==> src/rtl/lcd_bus_ctrl.sv <==
// HD44780-style character-LCD bus controller: queued {rs,rwb,data} commands become
// E/RS/RW/DB bus cycles with tick-based phase timing, in 8-bit or 4-bit bus mode.
module lcd_bus_ctrl #(
  parameter int CLK_DIV    = 16,
  parameter int T_AS       = 1,
  parameter int T_PW       = 4,
  parameter int T_H        = 4,
  parameter int T_SETTLE   = 2,
  parameter int BUS4       = 0,
  parameter int FIFO_DEPTH = 4
) (
  input  logic       clk,
  input  logic       rstn,
  input  logic       cmd_valid,
  output logic       cmd_ready,
  input  logic       cmd_rs,
  input  logic       cmd_rwb,
  input  logic [7:0] cmd_data,
  output logic [7:0] rd_data,
  output logic       rd_valid,
  output logic       busy,
  output logic [7:0] lcd_db_out,
  input  logic [7:0] lcd_db_in,
  output logic       lcd_db_oe,
  output logic       lcd_rs,
  output logic       lcd_rwb,
  output logic       lcd_e,
  output logic [2:0] dbg_state
);

  localparam int  AW = $clog2(FIFO_DEPTH);
  localparam int  PW = $clog2(CLK_DIV);
  localparam bit  B4 = (BUS4 != 0);

  typedef enum logic [2:0] {
    S_IDLE   = 3'd0,
    S_SETUP  = 3'd1,
    S_EN     = 3'd2,
    S_HOLD   = 3'd3,
    S_SETTLE = 3'd4
  } state_t;

  state_t        state, state_nx;
  logic [9:0]    mem [FIFO_DEPTH];
  logic [AW:0]   wr_ptr, rd_ptr;
  logic          empty, full, push, pop;
  logic [PW-1:0] presc;
  logic [15:0]   tcnt, n_lim;
  logic          tick, done, entry;
  logic          rs_r, rwb_r, second;
  logic [7:0]    data_r;
  logic [3:0]    rd_hi;

  // Handshake: a command transfers on a rising clk edge where cmd_valid && cmd_ready;
  // cmd_ready depends only on FIFO occupancy, never on cmd_valid.
  assign empty     = (wr_ptr == rd_ptr);
  assign full      = (wr_ptr[AW] != rd_ptr[AW]) && (wr_ptr[AW-1:0] == rd_ptr[AW-1:0]);
  assign cmd_ready = !full;
  assign push      = cmd_valid && !full;
  assign pop       = (state == S_IDLE) && !empty;

  always_ff @(posedge clk) begin
    if (push) mem[wr_ptr[AW-1:0]] <= {cmd_rs, cmd_rwb, cmd_data};
  end

  always_ff @(posedge clk or negedge rstn) begin
    if (!rstn) begin
      wr_ptr <= '0;
      rd_ptr <= '0;
    end else begin
      if (push) wr_ptr <= wr_ptr + (AW+1)'(1);
      if (pop)  rd_ptr <= rd_ptr + (AW+1)'(1);
    end
  end

  assign tick = (presc == PW'(CLK_DIV - 1));

  always_comb begin
    n_lim = 16'd0;
    case (state)
      S_SETUP:  n_lim = 16'(T_AS - 1);
      S_EN:     n_lim = 16'(T_PW - 1);
      S_HOLD:   n_lim = 16'(T_H - 1);
      S_SETTLE: n_lim = 16'(T_SETTLE - 1);
      default:  n_lim = 16'd0;
    endcase
  end

  assign done = (state != S_IDLE) && tick && (tcnt == n_lim);

  always_comb begin
    state_nx = state;
    case (state)
      S_IDLE:   if (!empty) state_nx = S_SETUP;
      S_SETUP:  if (done)   state_nx = S_EN;
      S_EN:     if (done)   state_nx = S_HOLD;
      S_HOLD:   if (done)   state_nx = (B4 && !second) ? S_SETUP : S_SETTLE;
      S_SETTLE: if (done)   state_nx = S_IDLE;
      default:              state_nx = S_IDLE;
    endcase
  end

  // Every transition changes state, so a state change marks a phase entry.
  assign entry = (state_nx != state);

  always_ff @(posedge clk or negedge rstn) begin
    if (!rstn) begin
      state <= S_IDLE;
      presc <= '0;
      tcnt  <= '0;
    end else begin
      state <= state_nx;
      if (entry) begin
        presc <= '0;
        tcnt  <= '0;
      end else if (state != S_IDLE) begin
        if (tick) begin
          presc <= '0;
          tcnt  <= tcnt + 16'd1;
        end else begin
          presc <= presc + PW'(1);
        end
      end
    end
  end

  always_ff @(posedge clk or negedge rstn) begin
    if (!rstn) begin
      rs_r     <= 1'b0;
      rwb_r    <= 1'b0;
      data_r   <= 8'h00;
      second   <= 1'b0;
      rd_hi    <= 4'h0;
      rd_data  <= 8'h00;
      rd_valid <= 1'b0;
    end else begin
      rd_valid <= 1'b0;
      if (pop) begin
        {rs_r, rwb_r, data_r} <= mem[rd_ptr[AW-1:0]];
        second <= 1'b0;
      end
      if (state == S_HOLD && state_nx == S_SETUP) second <= 1'b1;
      // Read data is taken on the last EN clk; the result lands as HOLD begins.
      if (state == S_EN && done && rwb_r) begin
        if (B4 && !second) begin
          rd_hi <= lcd_db_in[7:4];
        end else begin
          rd_data  <= B4 ? {rd_hi, lcd_db_in[7:4]} : lcd_db_in;
          rd_valid <= 1'b1;
        end
      end
    end
  end

  assign lcd_e      = (state == S_EN);
  assign lcd_db_oe  = !rwb_r && (state == S_SETUP || state == S_EN || state == S_HOLD);
  assign lcd_db_out = B4 ? {(second ? data_r[3:0] : data_r[7:4]), 4'h0} : data_r;
  assign lcd_rs     = rs_r;
  assign lcd_rwb    = rwb_r;
  assign busy       = (state != S_IDLE) || !empty;
  assign dbg_state  = state;

endmodule

==> config.mk <==
export PLATFORM = ihp-sg13g2
export DESIGN_NAME = lcd_bus_ctrl
export DESIGN_NICKNAME = d
export VERILOG_FILES = /design/src/rtl/lcd_bus_ctrl.sv
export SDC_FILE = /design/constraint.sdc
export NUM_CORES = 1
export LEC_CHECK = 0
export BUFFER_PORTS_ARGS = -buffer_cell sg13g2_buf_2
export CAP_MARGIN = 20
export CORE_MARGIN = 20
export CORE_UTILIZATION = 52
export DETAILED_ROUTE_END_ITERATION = 16
export GPL_ROUTABILITY_DRIVEN = 1
export PLACE_DENSITY = 0.88
export SLEW_MARGIN = 15
export SYNTH_ARGS = -nofsm -noshare
export SYNTH_HDL_FRONTEND = slang
export SYNTH_SLANG_ARGS = --single-unit
==> constraint.sdc <==
create_clock -name clk -period 1.35 [get_ports clk]
set_input_delay 0 -clock clk [delete_from_list [all_inputs] [get_ports clk]]
set_output_delay 0 -clock clk [all_outputs]
set_load 0.05 [all_outputs]
==> ihp-sg13g2_excerpts/config.mk <==
# From ihp-sg13g2/config.mk (excerpt)
# A value set with ?= is a default, which the design's own settings replace.
export DONT_USE_CELLS += \
sg13g2_lgcp_1 \
sg13g2_sighold \
sg13g2_slgcp_1 \
sg13g2_dfrbp_2
export IO_PLACER_V ?= Metal2
export IO_PLACER_H ?= Metal3
export MIN_ROUTING_LAYER    ?= Metal2
export MAX_ROUTING_LAYER    ?= Metal5
==> ihp-sg13g2_excerpts/tech.lef <==
# From ihp-sg13g2/lef/sg13g2_tech.lef (excerpt)
LAYER Metal2
  TYPE ROUTING ;
  DIRECTION VERTICAL ;
  PITCH 0.48 ;
  WIDTH 0.20 ;
END Metal2
LAYER Metal3
  TYPE ROUTING ;
  DIRECTION HORIZONTAL ;
  PITCH 0.42 ;
  WIDTH 0.20 ;
END Metal3
LAYER Metal4
  TYPE ROUTING ;
  DIRECTION VERTICAL ;
  PITCH 0.48 ;
  WIDTH 0.20 ;
END Metal4
LAYER Metal5
  TYPE ROUTING ;
  DIRECTION HORIZONTAL ;
  PITCH 0.42 ;
  WIDTH 0.20 ;
END Metal5
# From ihp-sg13g2/lef/sg13g2_stdcell.lef (excerpt)
SITE CoreSite
  CLASS CORE ;
  SIZE 0.48 BY 3.78 ;
END CoreSite
==> ihp-sg13g2_excerpts/setRC.tcl <==
# From ihp-sg13g2/setRC.tcl (excerpt)
# kohm/um and pF/um, for estimates until the routed wires are extracted.
set_layer_rc -layer Metal2 -resistance 2.53519E-03 -capacitance 1.69121E-04
set_layer_rc -layer Metal3 -resistance 1.54329E-03 -capacitance 1.82832E-04
set_layer_rc -layer Metal4 -resistance 6.31424E-04 -capacitance 1.66454E-04
set_layer_rc -layer Metal5 -resistance 6.84051E-04 -capacitance 8.57431E-05
set_wire_rc -signal -resistance 2.07259E-03 -capacitance 1.73072E-04
set_wire_rc -clock -resistance 2.48603E-03 -capacitance 1.44812E-04
==> ihp-sg13g2_excerpts/cells.lib <==
/* Excerpt of the cell library that the flow read, with its values unchanged. Cells: for some kinds
   of gate, the type with the most total area after synthesis of run 1. It also covers part of the
   worst setup path after layout of run 1. Delay tables are given for some arcs of that path. Where
   several tables fit an arc's edges, the slowest sets its delay; tables that set no delay on this
   path are left out. Everything else is left out. */
/* ihp-sg13g2/lib/sg13g2_stdcell_typ_1p20V_25C.lib */
library (sg13g2_stdcell_typ_1p20V_25C) {
  delay_model : table_lookup;
  capacitive_load_unit (1,pf);
  leakage_power_unit : "1pW";
  time_unit : "1ns";
  voltage_unit : "1V";
  nom_temperature : 25;
  nom_voltage : 1.2;
  operating_conditions (sg13g2_stdcell_typ_1p20V_25C) {
    process : 1;
    temperature : 25;
    voltage : 1.2;
  }
  lu_table_template (TIMING_DELAY_7x7ds1) {
    variable_1 : input_net_transition;
    variable_2 : total_output_net_capacitance;
  }
  cell (sg13g2_dfrbpq_1) {
    area : 48.9888;
    cell_leakage_power : 510.516;
    pin (Q) {
      direction : "output";
      function : "IQ";
      max_capacitance : 0.3;
    }
    pin (CLK) {
      direction : "input";
      capacitance : 0.00276968;
      rise_capacitance : 0.00296935;
      fall_capacitance : 0.00253673;
    }
    pin (D) {
      direction : "input";
      capacitance : 0.00141962;
      rise_capacitance : 0.00140953;
      fall_capacitance : 0.00142972;
    }
    pin (RESET_B) {
      direction : "input";
      capacitance : 0.00508666;
      rise_capacitance : 0.00509659;
      fall_capacitance : 0.00507838;
    }
    ff (IQ,IQN) {
      clear : "RESET_B'";
      clocked_on : "CLK";
      next_state : "D";
    }
  }
  cell (sg13g2_mux2_1) {
    area : 18.144;
    cell_leakage_power : 246.339;
    pin (X) {
      direction : "output";
      function : "(!S*A0)+(S*A1)";
      max_capacitance : 0.3;
      timing () {
        related_pin : "S";
        timing_sense : negative_unate;
        timing_type : combinational;
        when : "(A0 * !A1)";
        cell_rise (TIMING_DELAY_7x7ds1) {
          index_1 ("0.0186, 0.0966, 0.174, 0.3294, 0.6408, 1.263, 2.5074");
          index_2 ("0.001, 0.0234, 0.039, 0.0648, 0.108, 0.18, 0.3");
          values ( \
            "0.115562, 0.184804, 0.228487, 0.300162, 0.420002, 0.619189, 0.950864", \
            "0.148863, 0.218209, 0.261906, 0.333675, 0.453421, 0.652689, 0.984593", \
            "0.169573, 0.238893, 0.282511, 0.354227, 0.473924, 0.673092, 1.00505", \
            "0.198968, 0.268352, 0.312032, 0.383808, 0.503451, 0.702602, 1.03451", \
            "0.239616, 0.309238, 0.352924, 0.424786, 0.544443, 0.743686, 1.07545", \
            "0.291374, 0.361519, 0.405289, 0.477068, 0.596893, 0.796155, 1.12786", \
            "0.354329, 0.426147, 0.46997, 0.541779, 0.661602, 0.861093, 1.19323" \
          );
        }
      }
    }
    pin (A0) {
      direction : "input";
      capacitance : 0.00278055;
      rise_capacitance : 0.00282301;
      fall_capacitance : 0.00273808;
    }
    pin (A1) {
      direction : "input";
      capacitance : 0.00288461;
      rise_capacitance : 0.0029269;
      fall_capacitance : 0.00284232;
    }
    pin (S) {
      direction : "input";
      capacitance : 0.00505031;
      rise_capacitance : 0.00509659;
      fall_capacitance : 0.00500403;
    }
  }
  cell (sg13g2_nand3_1) {
    area : 9.072;
    cell_leakage_power : 87.1848;
    pin (Y) {
      direction : "output";
      function : "!(A*B*C)";
      max_capacitance : 0.3;
    }
    pin (A) {
      direction : "input";
      capacitance : 0.00287977;
      rise_capacitance : 0.00291574;
      fall_capacitance : 0.0028438;
    }
    pin (B) {
      direction : "input";
      capacitance : 0.00300949;
      rise_capacitance : 0.00311491;
      fall_capacitance : 0.00290407;
    }
    pin (C) {
      direction : "input";
      capacitance : 0.00297917;
      rise_capacitance : 0.00310025;
      fall_capacitance : 0.00285809;
    }
  }
  cell (sg13g2_nor2_1) {
    area : 7.2576;
    cell_leakage_power : 82.9235;
    pin (Y) {
      direction : "output";
      function : "!(A+B)";
      max_capacitance : 0.3;
    }
    pin (A) {
      direction : "input";
      capacitance : 0.00304068;
      rise_capacitance : 0.00301218;
      fall_capacitance : 0.00306918;
    }
    pin (B) {
      direction : "input";
      capacitance : 0.00291906;
      rise_capacitance : 0.00299277;
      fall_capacitance : 0.00284534;
    }
  }
  cell (sg13g2_or3_2) {
    area : 14.5152;
    pin (X) {
      direction : "output";
      function : "(A+B+C)";
      max_capacitance : 0.6;
      timing () {
        related_pin : "A";
        timing_sense : positive_unate;
        timing_type : combinational;
        cell_rise (TIMING_DELAY_7x7ds1) {
          index_1 ("0.0186, 0.0966, 0.174, 0.3294, 0.6408, 1.263, 2.5074");
          index_2 ("0.001, 0.0468, 0.078, 0.1296, 0.216, 0.36, 0.6");
          values ( \
            "0.0744687, 0.148126, 0.192053, 0.264075, 0.383832, 0.583166, 0.915112", \
            "0.118245, 0.192609, 0.236409, 0.308307, 0.428282, 0.627683, 0.959606", \
            "0.149609, 0.226001, 0.269674, 0.341497, 0.461394, 0.660597, 0.992525", \
            "0.195964, 0.276977, 0.320558, 0.392084, 0.511818, 0.711159, 1.04289", \
            "0.263648, 0.353001, 0.396111, 0.467371, 0.586536, 0.785033, 1.11677", \
            "0.356012, 0.461645, 0.505707, 0.576274, 0.695085, 0.892673, 1.22339", \
            "0.478458, 0.607826, 0.656534, 0.728059, 0.846943, 1.04372, 1.37326" \
          );
        }
      }
    }
    pin (A) {
      direction : "input";
      capacitance : 0.00258569;
      rise_capacitance : 0.00259398;
      fall_capacitance : 0.00257739;
    }
    pin (B) {
      direction : "input";
      capacitance : 0.00252154;
      rise_capacitance : 0.00255633;
      fall_capacitance : 0.00248675;
    }
    pin (C) {
      direction : "input";
      capacitance : 0.00239671;
      rise_capacitance : 0.002495;
      fall_capacitance : 0.00229842;
    }
  }
  cell (sg13g2_xor2_1) {
    area : 14.5152;
    cell_leakage_power : 184.817;
    pin (X) {
      direction : "output";
      function : "(A^B)";
      max_capacitance : 0.3;
    }
    pin (A) {
      direction : "input";
      capacitance : 0.00574527;
      rise_capacitance : 0.00581365;
      fall_capacitance : 0.00567688;
    }
    pin (B) {
      direction : "input";
      capacitance : 0.00513561;
      rise_capacitance : 0.00521677;
      fall_capacitance : 0.00505445;
    }
  }
}
# Word level (Yosys, flattened, before mapping)
# Memory sizes are Yosys's and may differ from the RTL's. A register that Yosys moved wholly into a read port is not among the register bits.
# Index checks and enable logic that the tools add are counted.
# totals
register_bits	38
in_bits	21
out_inout_bits	26
mem_bits_rw	40
wordCells	59
mem_count	1
# op_classes
n_addsub	4
eq_ne	10
muxes	16
reduce_logical	21
# memory_table
name	words	word_bits	read_ports	rd_clocked_by_memory_dff	wr	line	text
mem	4	10	1	1	1	44	logic [9:0] mem [FIFO_DEPTH];
# ops
op	count
$mux W16	3
$add A16 B1 Y16 const B	1
$eq A16 B16 Y1	1
$mux W3	5
$pmux W3 S5	1
$mux W4	3
$logic_and A1 B1 Y1	8
$add A3 B1 Y3 const B	2
$eq A3 B2 Y1 const B	2
$add A4 B1 Y4 const B	1
$eq A4 B4 Y1 const B	1
$logic_not A1 Y1	4
$pmux W2 S2	1
$reduce_bool A2 Y1	2
$eq A3 B1 Y1 const B	1
$eq A3 B3 Y1	1
$eq A3 B3 Y1 const B	1
$logic_not A3 Y1	1
$logic_or A1 B1 Y1	3
$mux W1	3
$ne A3 B3 Y1	1
$reduce_bool A3 Y1	1
$eq A2 B2 Y1	1
$reduce_and A2 Y1	1
other kinds (2)	2

# Depth between registers and ports, before layout
# Gate-level depths: netlist of run 1.
# depth
word_depth	10
depth_mapped	9

# Worst setup path before layout of run 1
# No wires, ideal clock.
# synth_timing
path_type	reg2reg
startpoint	reg state[1] (netlist: dbg_state[1])
endpoint	reg rd_data[0]
slack_ps	-381
t_required_ps	1227
period_less_slack_ps	1731
t_arrival_ps	1607
setup_time_ps	123
path_stages_with_launch	6
cell_sequence	dfrbpq_1 -> nand2b_1 -> nor2_1 -> nand2_1 -> nor4_2 -> mux2_1
# synth_between
elab_chain_cells	7
# synth_rtl
element	line	text
start, declared	43	state_t state, state_nx;
start signal, assigned	112	state <= state_nx;
$eq A3 B2 Y1 *	--	
named net lcd_e	27	output logic lcd_e,
$reduce_or A2 Y1 (no source line)	--	
$pmux W2 S2	80	case (state)
$eq A16 B16 Y1	89	assign done = (state != S_IDLE) && tick && (tcnt == n_lim);
$logic_and A1 B1 Y1	89	
$logic_and A1 B1 Y1 * (2 in a row)	144	if (state == S_EN && done && rwb_r) begin
end signal, assigned	148	rd_data <= B4 ? {rd_hi, lcd_db_in[7:4]} : lcd_db_in;
end, declared	19	output logic [7:0] rd_data,
# The timed path passes the listed nets; every way through them passes the cells marked *.
# A chain may end at the register's enable or synchronous reset.

# Final worst setup path of run 1
# layout_timing
startpoint	reg wr_ptr[0]
endpoint	mem mem[3][0]
# layout_between
elab_chain_cells	6
# layout_rtl
element	line	text
start, declared	45	logic [AW:0] wr_ptr, rd_ptr;
start signal, assigned	71	if (push) wr_ptr <= wr_ptr + (AW+1)'(1);
$eq A2 B2 Y1	57	assign full = (wr_ptr[AW] != rd_ptr[AW]) && (wr_ptr[AW-1:0] == rd_ptr[AW-1:0]);
$logic_and A1 B1 Y1	57	
$logic_not A1 Y1	59	assign push = cmd_valid && !full;
$logic_and A1 B1 Y1	59	
$mux W1	63	if (push) mem[wr_ptr[AW-1:0]] <= {cmd_rs, cmd_rwb, cmd_data};
$mux W1 (not written as such)	63	
end, declared	44	
# Parallel ways exist; a longest one is shown, timed or not.

# Cells and area after synthesis of run 1, for the excerpt's cell types
# synth_cell_usage
cell	count	total_area_um2
dfrbpq_1	88	4311.0
mux2_1	60	1088.6
xor2_1	17	246.8
nor2_1	26	188.7
nand3_1	10	90.7
types not in the excerpt (27)	104	1406.1
total	305	7332.0

# Cell delays on the worst setup path of the routed design of run 1
# With extracted wires. A load is pins plus wire; the timer also models wire resistance, so a delay can differ from the table's value at that load.
# layout_path_start
path_type	reg2reg
launch_clk_at_ns	0.3365
# layout_arcs
cell	pins	edges	wire_delay_in_ns	input_transition_ns	output_load_pF	arc_delay_ns	out_arrival_ns
dfrbpq_1	CLK to Q	rise to rise	0.0000	0.0342	0.0136	0.2006	0.5371
xor2_1	B to X	rise to rise	0.0001	0.0639	0.0170	0.1854	0.7226
or3_2	A to X	rise to rise	0.0001	0.1630	0.0158	0.1697	0.8924
and2_1	B to X	rise to rise	0.0003	0.0492	0.0141	0.1234	1.0161
nand3_1	C to Y	rise to fall	0.0001	0.0682	0.0127	0.1461	1.1623
buf_1	A to X	fall to fall	0.0002	0.1328	0.0458	0.2019	1.3644
mux2_1	S to X	fall to rise	0.0004	0.1466	0.0035	0.1699	1.5347
# layout_path_end
t_arrival_ns	1.5347
t_required_ns	1.5662
slack_ns	0.0315

==> summary.md, run 1 <==
| Metric | Value |
|---|---|
| Crit start category | register |
| Period minus WS final | between 1 and 1.5 ns |
| Routed len/inst | 26.58 um |
| Max-fanout violation count | 1 |
| Drt first pass iters | 4 |
| Post-route ant nets | 0 |
| CP Data Arrival Time | 1.53 ns |
| Detailed placement HPWL | about 9 mm |
| Rows | 30 |
| DR iter-0 viols | 222 |
| # diodes | 0 |
| Die H | between 150 and 200 um |
| Crit path from | wr_ptr[0]$_DFFE_PN0P_ |
| Depth of the CTS H-tree | 4 |
| Share of cells above drive strength 1 | between 20% and 30% |
| Area occupied by multi-input gates | roughly 0.0029 mm^2 |
| Final Core Density | between 60% and 70% |
| Clk slew on worst S/H paths | around 0.030 ns |
| Initial antenna violation count | 0 |
| Unrepaired setup endpoints after global routing | yes |
| CTS max path bufs | 2 |
| GRT Util Overall | under 10% |
| Setup CP Type | reg2reg |
| Final WS setup | about 0.032 ns |
| Via count | ~2.8k |
| Hold Path Class | in2reg |
| Core box area | around 0.013 mm^2 |
| Maximum clock rate | between 700 and 800 MHz |
| HP Start | lcd_db_in[6] |
| Yosys warnings | 1 |
| Die width | about 160 um |
| Final net count | roughly 480 |
| Fin crit share | between 90% and 100% |
| Yosys reg bits | a little under 90 |
| Vias in the first global route | just under 3k |
| Largest area contributor in the netlist | dfrbpq_1 |
| Critical-path top delay cell | dfrbpq_1 |
| Num CTS Buffers | 17 |
| Leading post-synthesis cells by cell area | dfrbpq_1, mux2_1, mux4_1 |
| Synthesis-to-layout area growth | 24.97% |
| First-pass GRT wire length | slightly below 20 mm |
| Outcome | finished with violations |
| Worst-path maximum fanout | 6 |
| Largest net degree at the start of global routing | 17 |
| Top Ports | 47 |
| Register area | roughly 0.0043 mm^2 |
| Filler cell count | about 570 |
| Library cells used by synthesis | 32 |
| Post-synthesis sequential area ratio | a little under 60% |
| Synthesized instance count | 305 |
| Worst Path Required | ~1.6 ns |
| Top cell type's share of synthesized area | around 59% |
| Post-Route WL | ~13 mm |
| Number of remaining DRC errors | 0 |
| Worst rel slew slack | about nine tenths |
| Buf/Inv on CP | 1 |
| Gr ovfl total | 0 |
| Mapped cell area | 0.007332 mm^2 |
| Die area | 0.02520 mm^2 |
| Final setup viols | 0 |
| Vias/cell | approximately 6 |
| Syn_area_per_cell | around 24 um^2 |
| Worst Skew | between 0.009 and 0.01 ns |
| CTS tree | built |
| Slew at the pin with the worst max-slew slack | 0.2836 ns |
| Max-cap violations | 0 |
| Final Max Tran Viols | 0 |
| Pre-CTS setup slack | between 0.05 and 0.06 ns |
| Worst flop-to-flop path startpoint | wr_ptr[0]$_DFFE_PN0P_ |
| Clock Sinks | 88 |
| Clk Tree Root Cell | buf_4 |
| Setup crit end kind | register |
| Post-synth top flop | dfrbpq_1 |
| Leak | between 300 and 400 nW |
| Fin. Hold Viols | 0 |
| VDD IR-drop max | just under 8 mV |
| Initial core utilization | a little over half |
| Tap Cells | 0 |
| RePlAce Congestion | between 0.5 and 0.6 |
| Cell Chain, Critical Path | xor2_1 > or3_2 > and2_1 > nand3_1 > buf_1 > mux2_1 |
| Port-buffer cells | 46 |
| Top delay family on crit path | simple AND/OR/NAND/NOR gates |
| Crit-path max cell delay | around 0.2 ns |
| Worst skew pair latency | 0.34 ns |
| Failing checks | fanout limit |
| P per Cell Area | ~1100 mW/mm^2 |
-- stage by stage --
stage	std cells	power, mW	TNS, ns	area, um^2	hold slack [ns]
floorplan	344	7.282	-0.8488	7637	0.09701
global placement	414	7.821	0	8190	0.1944
detailed placement	414	7.936	0	8190	0.1926
CTS	466	9.636	0	9003	0.2063
global route	476	10.05	-0.5025	9163	0.2033
finish	476	9.662	0	9163	0.2231
-- layout make-up --
cell class                 count  share of cell area [%]
sequential                    88                   47.27
multi-input combinational    199                   31.41
timing repair buffer         112                   12.53
clock buffer                  24                   4.832
tie                           40                   3.168
clock inverter                 8                  0.4752
inverter                       5                  0.3168
-- kinds of logic after synthesis --
group                     count (synthesis)  share of synthesized area [%]
and+or+nand+nor                          92                          11.85
buffers and inverters                    17                          2.326
AOI/OAI and AO/OA                         8                          1.138
other                                     1                        0.09899
DFF                                      88                          58.80
xor gates and xnor gates                 29                          5.741
muxes                                    70                          20.04
-- metal layers --
| layer | routed length (um) | up-vias | share of wire (%) | track usage [%] |
|---|---|---|---|---|
| Metal1 | - | 1459 | - | - |
| Metal2 | 6854 | 1305 | 54 | 17.54 |
| Metal3 | 5489 | 58 | 43 | 10.63 |
| Metal4 | 306 | 0 | 2.4 | 0 |
| Metal5 | 0 | - | 0 | 0 |
-- state kept, by name, indices dropped and copies added (netlist names) --
register / cells
tcnt: 16
rd_data: 8
lcd_rs: 1
wr_ptr: 3
rd_valid: 1
dbg_state: 3
lcd_rwb: 1
rd_ptr: 3
lcd_db_out: 8
presc: 4
mem: 40
-- what timing repair did --
item | in CTS | in global routing
hold buffers | 20 | 0
endpoints found under the setup margin | 0 | 37
gates resized for setup | 0 | 21
setup buffers | 0 | 10
endpoints found under the hold margin | 52 | 0
-- power by group --
group / switching, mW / internal, mW / total, mW
clock network: 0.679 / 0.970 / 1.65
registers: 0.383 / 4.86 / 5.25
logic: 1.32 / 1.45 / 2.77
-- Yosys cell counts (all sizes together), types with 6 or more instances --
master / number
mux2: 60
nand4: 8
dfrbpq: 88
nor4: 6
nor3: 9
buf: 12
xnor2: 12
nand2: 12
mux4: 10
nand3: 10
nor2: 28
xor2: 17
-- worst min-delay path, stage by stage --
cell           delay (ns)
dlygate4sd3_1        0.34
buf_2                0.07
mux2_1               0.08
-- final timing paths --
check / to / slack, ns / cells after the start
min: rd_data[6]$_DFFE_PN0P_ / 0.22 / 3
min in group asynchronous: rd_valid$_DFF_PN0_ / 0.27 / 2
max in group asynchronous: rd_ptr[2]$_DFFE_PN0P_ / 0.62 / 4
max reg2reg: mem[3][0]$_DFFE_PP_ / 0.03 / 6
max: mem[3][0]$_DFFE_PP_ / 0.03 / 6
min reg2reg: lcd_db_out[7]$_DFFE_PN0P_ / 0.31 / 1
-- cells in the final DEF, fill, tap and decap left out, types with 17 or more instances in the layout --
cell	Yosys	routed
dfrbpq_1	88	77
mux2_1	60	60
buf_2	5	51
buf_1	3	42
tiehi	1	40
nor2_1	26	25
dlygate4sd3_1	0	20
buf_8	2	18
xor2_1	17	17
Power figures use the tool's default switching activity.
==> run 2, diff against run 1 <==
--- a/config.mk
+++ b/config.mk
@@ -8,10 +8,10 @@
 export BUFFER_PORTS_ARGS = -buffer_cell sg13g2_buf_2
 export CAP_MARGIN = 20
 export CORE_MARGIN = 20
-export CORE_UTILIZATION = 52
+export CORE_UTILIZATION = 58
 export DETAILED_ROUTE_END_ITERATION = 16
 export GPL_ROUTABILITY_DRIVEN = 1
-export PLACE_DENSITY = 0.88
+export PLACE_DENSITY = 0.93
 export SLEW_MARGIN = 15
 export SYNTH_ARGS = -nofsm -noshare
 export SYNTH_HDL_FRONTEND = slang
==> constraint.sdc (replaced) <==
create_clock -name clk -period 1.4 [get_ports clk]
set_input_delay 0 -clock clk [delete_from_list [all_inputs] [get_ports clk]]
set_output_delay 0 -clock clk [all_outputs]
set_load 0.05 [all_outputs]
==> summary.md, run 2 (synthesis results as in run 1) <==
| Metric | Value |
|---|---|
| GRT Util Overall | 7.415% (+0.58 points) |
| Most common cell after layout, fill and taps aside | dfrbpq_1 |
| CTS max path bufs | 2 (unchanged) |
| Initial core utilization | 59.80% (+5.3 points) |
| Top delay family on crit path | simple AND/OR/NAND/NOR gates |
| First-pass GRT wire length | 19.38 mm (-0.77%) |
| Setup crit end kind | register |
| Final WS setup | 0.04951 ns (+0.01801 ns) |
| Max-cap violations | 0 (unchanged) |
| Clock Sinks | 88 (unchanged) |
| Worst rel slew slack | 86.38% (-2.3 points) |
| Rows | 29 (-3.3%) |
| CP Data Arrival Time | 1.56 ns (+0.03 ns) |
| Worst Skew | 0.005110 ns (-0.004279 ns) |
| Slew at the pin with the worst max-slew slack | 0.3415 ns (+0.05796 ns) |
| Largest net degree at the start of global routing | 17 (unchanged) |
| Post-Place Cell Area | 0.008167 mm^2 (-0.29%) |
| Grt Metal2 use | 21.12% (+3.6 points) |
| Crit-path max cell delay | 0.25 ns (+0.05 ns) |
| RePlAce Congestion | 0.5260 (-2.9%) |
| Clk Tree Root Cell | buf_4 |
| Share of cells above drive strength 1 | 18.72% (-1.9 points) |
| Register share of total power | 54.6% (+0.3 points) |
| Worst Path Required | 1.61 ns (+0.04 ns) |
| Routed len/inst | 26.58 um (about the same) |
| Post-route ant nets | 0 (unchanged) |
| Die H | 152.4 um (-4.0%) |
| Post-Route WL | 12.49 mm (-1.2%) |
| Worst skew pair latency | 0.33 ns (about the same) |
| Buf/Inv on CP | 1 (unchanged) |
| Layer with the highest usage | Metal2 |
| Final net count | 478 (-1.2%) |
| Tap Cells | 0 (unchanged) |
| Synthesis-to-layout area growth | 23.39% |
| Clock power frac | 16.9% (-0.2 points) |
| Port-buffer cells | 46 (unchanged) |
| Failing checks | fanout limit |
| Switch share | 24.67% (+0.049 points) |
| Setup CP Type | reg2reg |
| Number of remaining DRC errors | 0 (unchanged) |
| Gr ovfl total | 0 (unchanged) |
| Die width | 152.4 um (-4.0%) |
| Maximum clock rate | 740.5 MHz (-2.4%) |
| Metal3 GRT Util | 9.933% (-0.70 points) |
| Drt first pass iters | 4 (unchanged) |
| Pre-CTS setup slack | 0.02072 ns (-0.02948 ns) |
| VDD IR-drop max | 11.82 mV (+51%) |
| Cell internal pwr | 7.002 mW (-3.8%) |
| Fin cells | 470 (-1.3%) |
| Top Ports | 47 (unchanged) |
| GR Util Metal4 | 0% (unchanged) |
| Via count | 2781 (-1.5%) |
| Die area | 0.02324 mm^2 (-7.8%) |
| Depth of the CTS H-tree | 4 (unchanged) |
| Outcome | finished with violations |
| P per Cell Area | 1028 mW/mm^2 (-2.6%) |
| Cell Chain, Critical Path | nand4_1 > or3_1 > nor4_2 > buf_2 > nand4_1 > xor2_1 > nor2_2 |
| P_sw | 2.293 mW (-3.6%) |
| Crit start category | register |
| Fin. Hold Viols | 0 (unchanged) |
| Initial antenna violation count | 0 (unchanged) |
| Worst-path maximum fanout | 6 (unchanged) |
| Critical-path top delay cell | dfrbpq_1 |
| Most frequent cells in the layout | dfrbpq_1, mux2_1, buf_2, tiehi, buf_1 |
| Post-Place Cells | 412 (-0.48%) |
| Comb power frac | 28.5% (about the same) |
| Final setup viols | 0 (unchanged) |
| DR iter-0 viols | 89 (-60%) |
| Vias in the first global route | 2872 (-3.4%) |
| Clk slew on worst S/H paths | 0.03 ns (about the same) |
| Filler cell count | 469 (-17%) |
| Max-fanout violation count | 1 (unchanged) |
| Minimum hold slack | 0.2199 ns (-0.003225 ns) |
| Most used cell, CP | nand4_1 |
| Leak | 276.1 nW (-19%) |
| CTS tree | built |
| Period minus WS final | 1.350 ns (+0.03199 ns) |
| Detailed placement HPWL | 9.148 mm (+1.2%) |
| Hold Path Class | in2reg |
| Final Total Pwr | 9.296 mW (-3.8%) |
| Final Max Tran Viols | 0 (unchanged) |
| Fin crit share | 96.46% (-1.2 points) |
| Max reg flops | 40 (unchanged) |
| Cell area after layout | 0.009047 mm^2 (-1.3%) |
| Vias/cell | 5.917 (-0.19%) |
| # diodes | 0 (unchanged) |
| Core box area | 0.01226 mm^2 (-8.8%) |
| Num CTS Buffers | 17 (unchanged) |
[run 2: changes by cell type in the layout (fill, tap and decap cells not counted)]
cell,change
nor4_2,-1
buf_1,-8
nor3_2,-2
buf_4,-1
nor4_1,+1
buf_8,-2
or3_2,-1
dfrbpq_2,-8
buf_2,+5
or3_1,+1
dfrbpq_1,+8
nor3_1,+2
[run 2: worst paths after layout]
kind	end	slack [ns]	cells after the start	from
setup / recovery	tcnt[15]$_DFFE_PN0P_	0.05	7	tcnt[4]$_DFFE_PN0P_
max in group asynchronous	wr_ptr[1]$_DFFE_PN0P_	0.62	4	rstn
hold / removal	rd_data[6]$_DFFE_PN0P_	0.22	3	lcd_db_in[6]
min in group asynchronous	dbg_state[1]$_DFF_PN0_	0.25	2	rstn
setup reg to reg	tcnt[15]$_DFFE_PN0P_	0.05	7	tcnt[4]$_DFFE_PN0P_
hold reg to reg	mem[0][6]$_DFFE_PP_	0.32	1	mem[0][6]$_DFFE_PP_
[run 2: worst register-to-register path, stage by stage (launching register included)]
cell      delay, ns
dfrbpq_1       0.25
nand4_1        0.17
or3_1          0.20
nor4_2         0.14
buf_2          0.13
nand4_1        0.15
xor2_1         0.13
nor2_2         0.05
[run 2: per-layer routing]
metal	share of wire [%]	wire length (um)
Metal4	5.0	624
Metal3	38	4730
Metal2	57	7131
Metal5	0.064	8
[run 2: power by group through the flow]
stage,combinational (mW),sequential (mW),clock [mW]
after floorplan,1.74,5.28,0
after global placement,2.47,5.07,0
after detailed placement,2.55,5.11,0
after CTS,2.61,5.08,1.59
after global routing,2.82,5.15,1.70
final,2.65,5.08,1.57
[run 2: layout make-up]
| cell class | instances | area, um^2 | share of cell area [%] |
|---|---|---|---|
| clock buffers | 24 | 442.7 | 4.894 |
| clock inverters | 8 | 43.55 | 0.4813 |
| inverters | 5 | 29.03 | 0.3209 |
| multi-input cells | 199 | 2850 | 31.51 |
| flip-flops and latches | 88 | 4316 | 47.71 |
| tie cells | 40 | 290.3 | 3.209 |
| repair buffers | 106 | 1074 | 11.87 |
[run 2: metrics by stage]
step | util (%) | TNS [ns]
after CTS | 73.32 | 0
after global placement | 66.61 | 0
after detailed placement | 66.61 | 0
after global routing | 73.79 | -0.07841
after floorplan | - | -0.4488
final | 73.79 | 0
[run 2: timing repair]
action                                 4_1_cts  5_1_grt
setup buffers                                1        5
setup endpoints to repair                    1       44
hold buffers                                20        0
endpoints found under the hold margin       53        0
resized for setup                            0        5
pin swaps                                    1        4
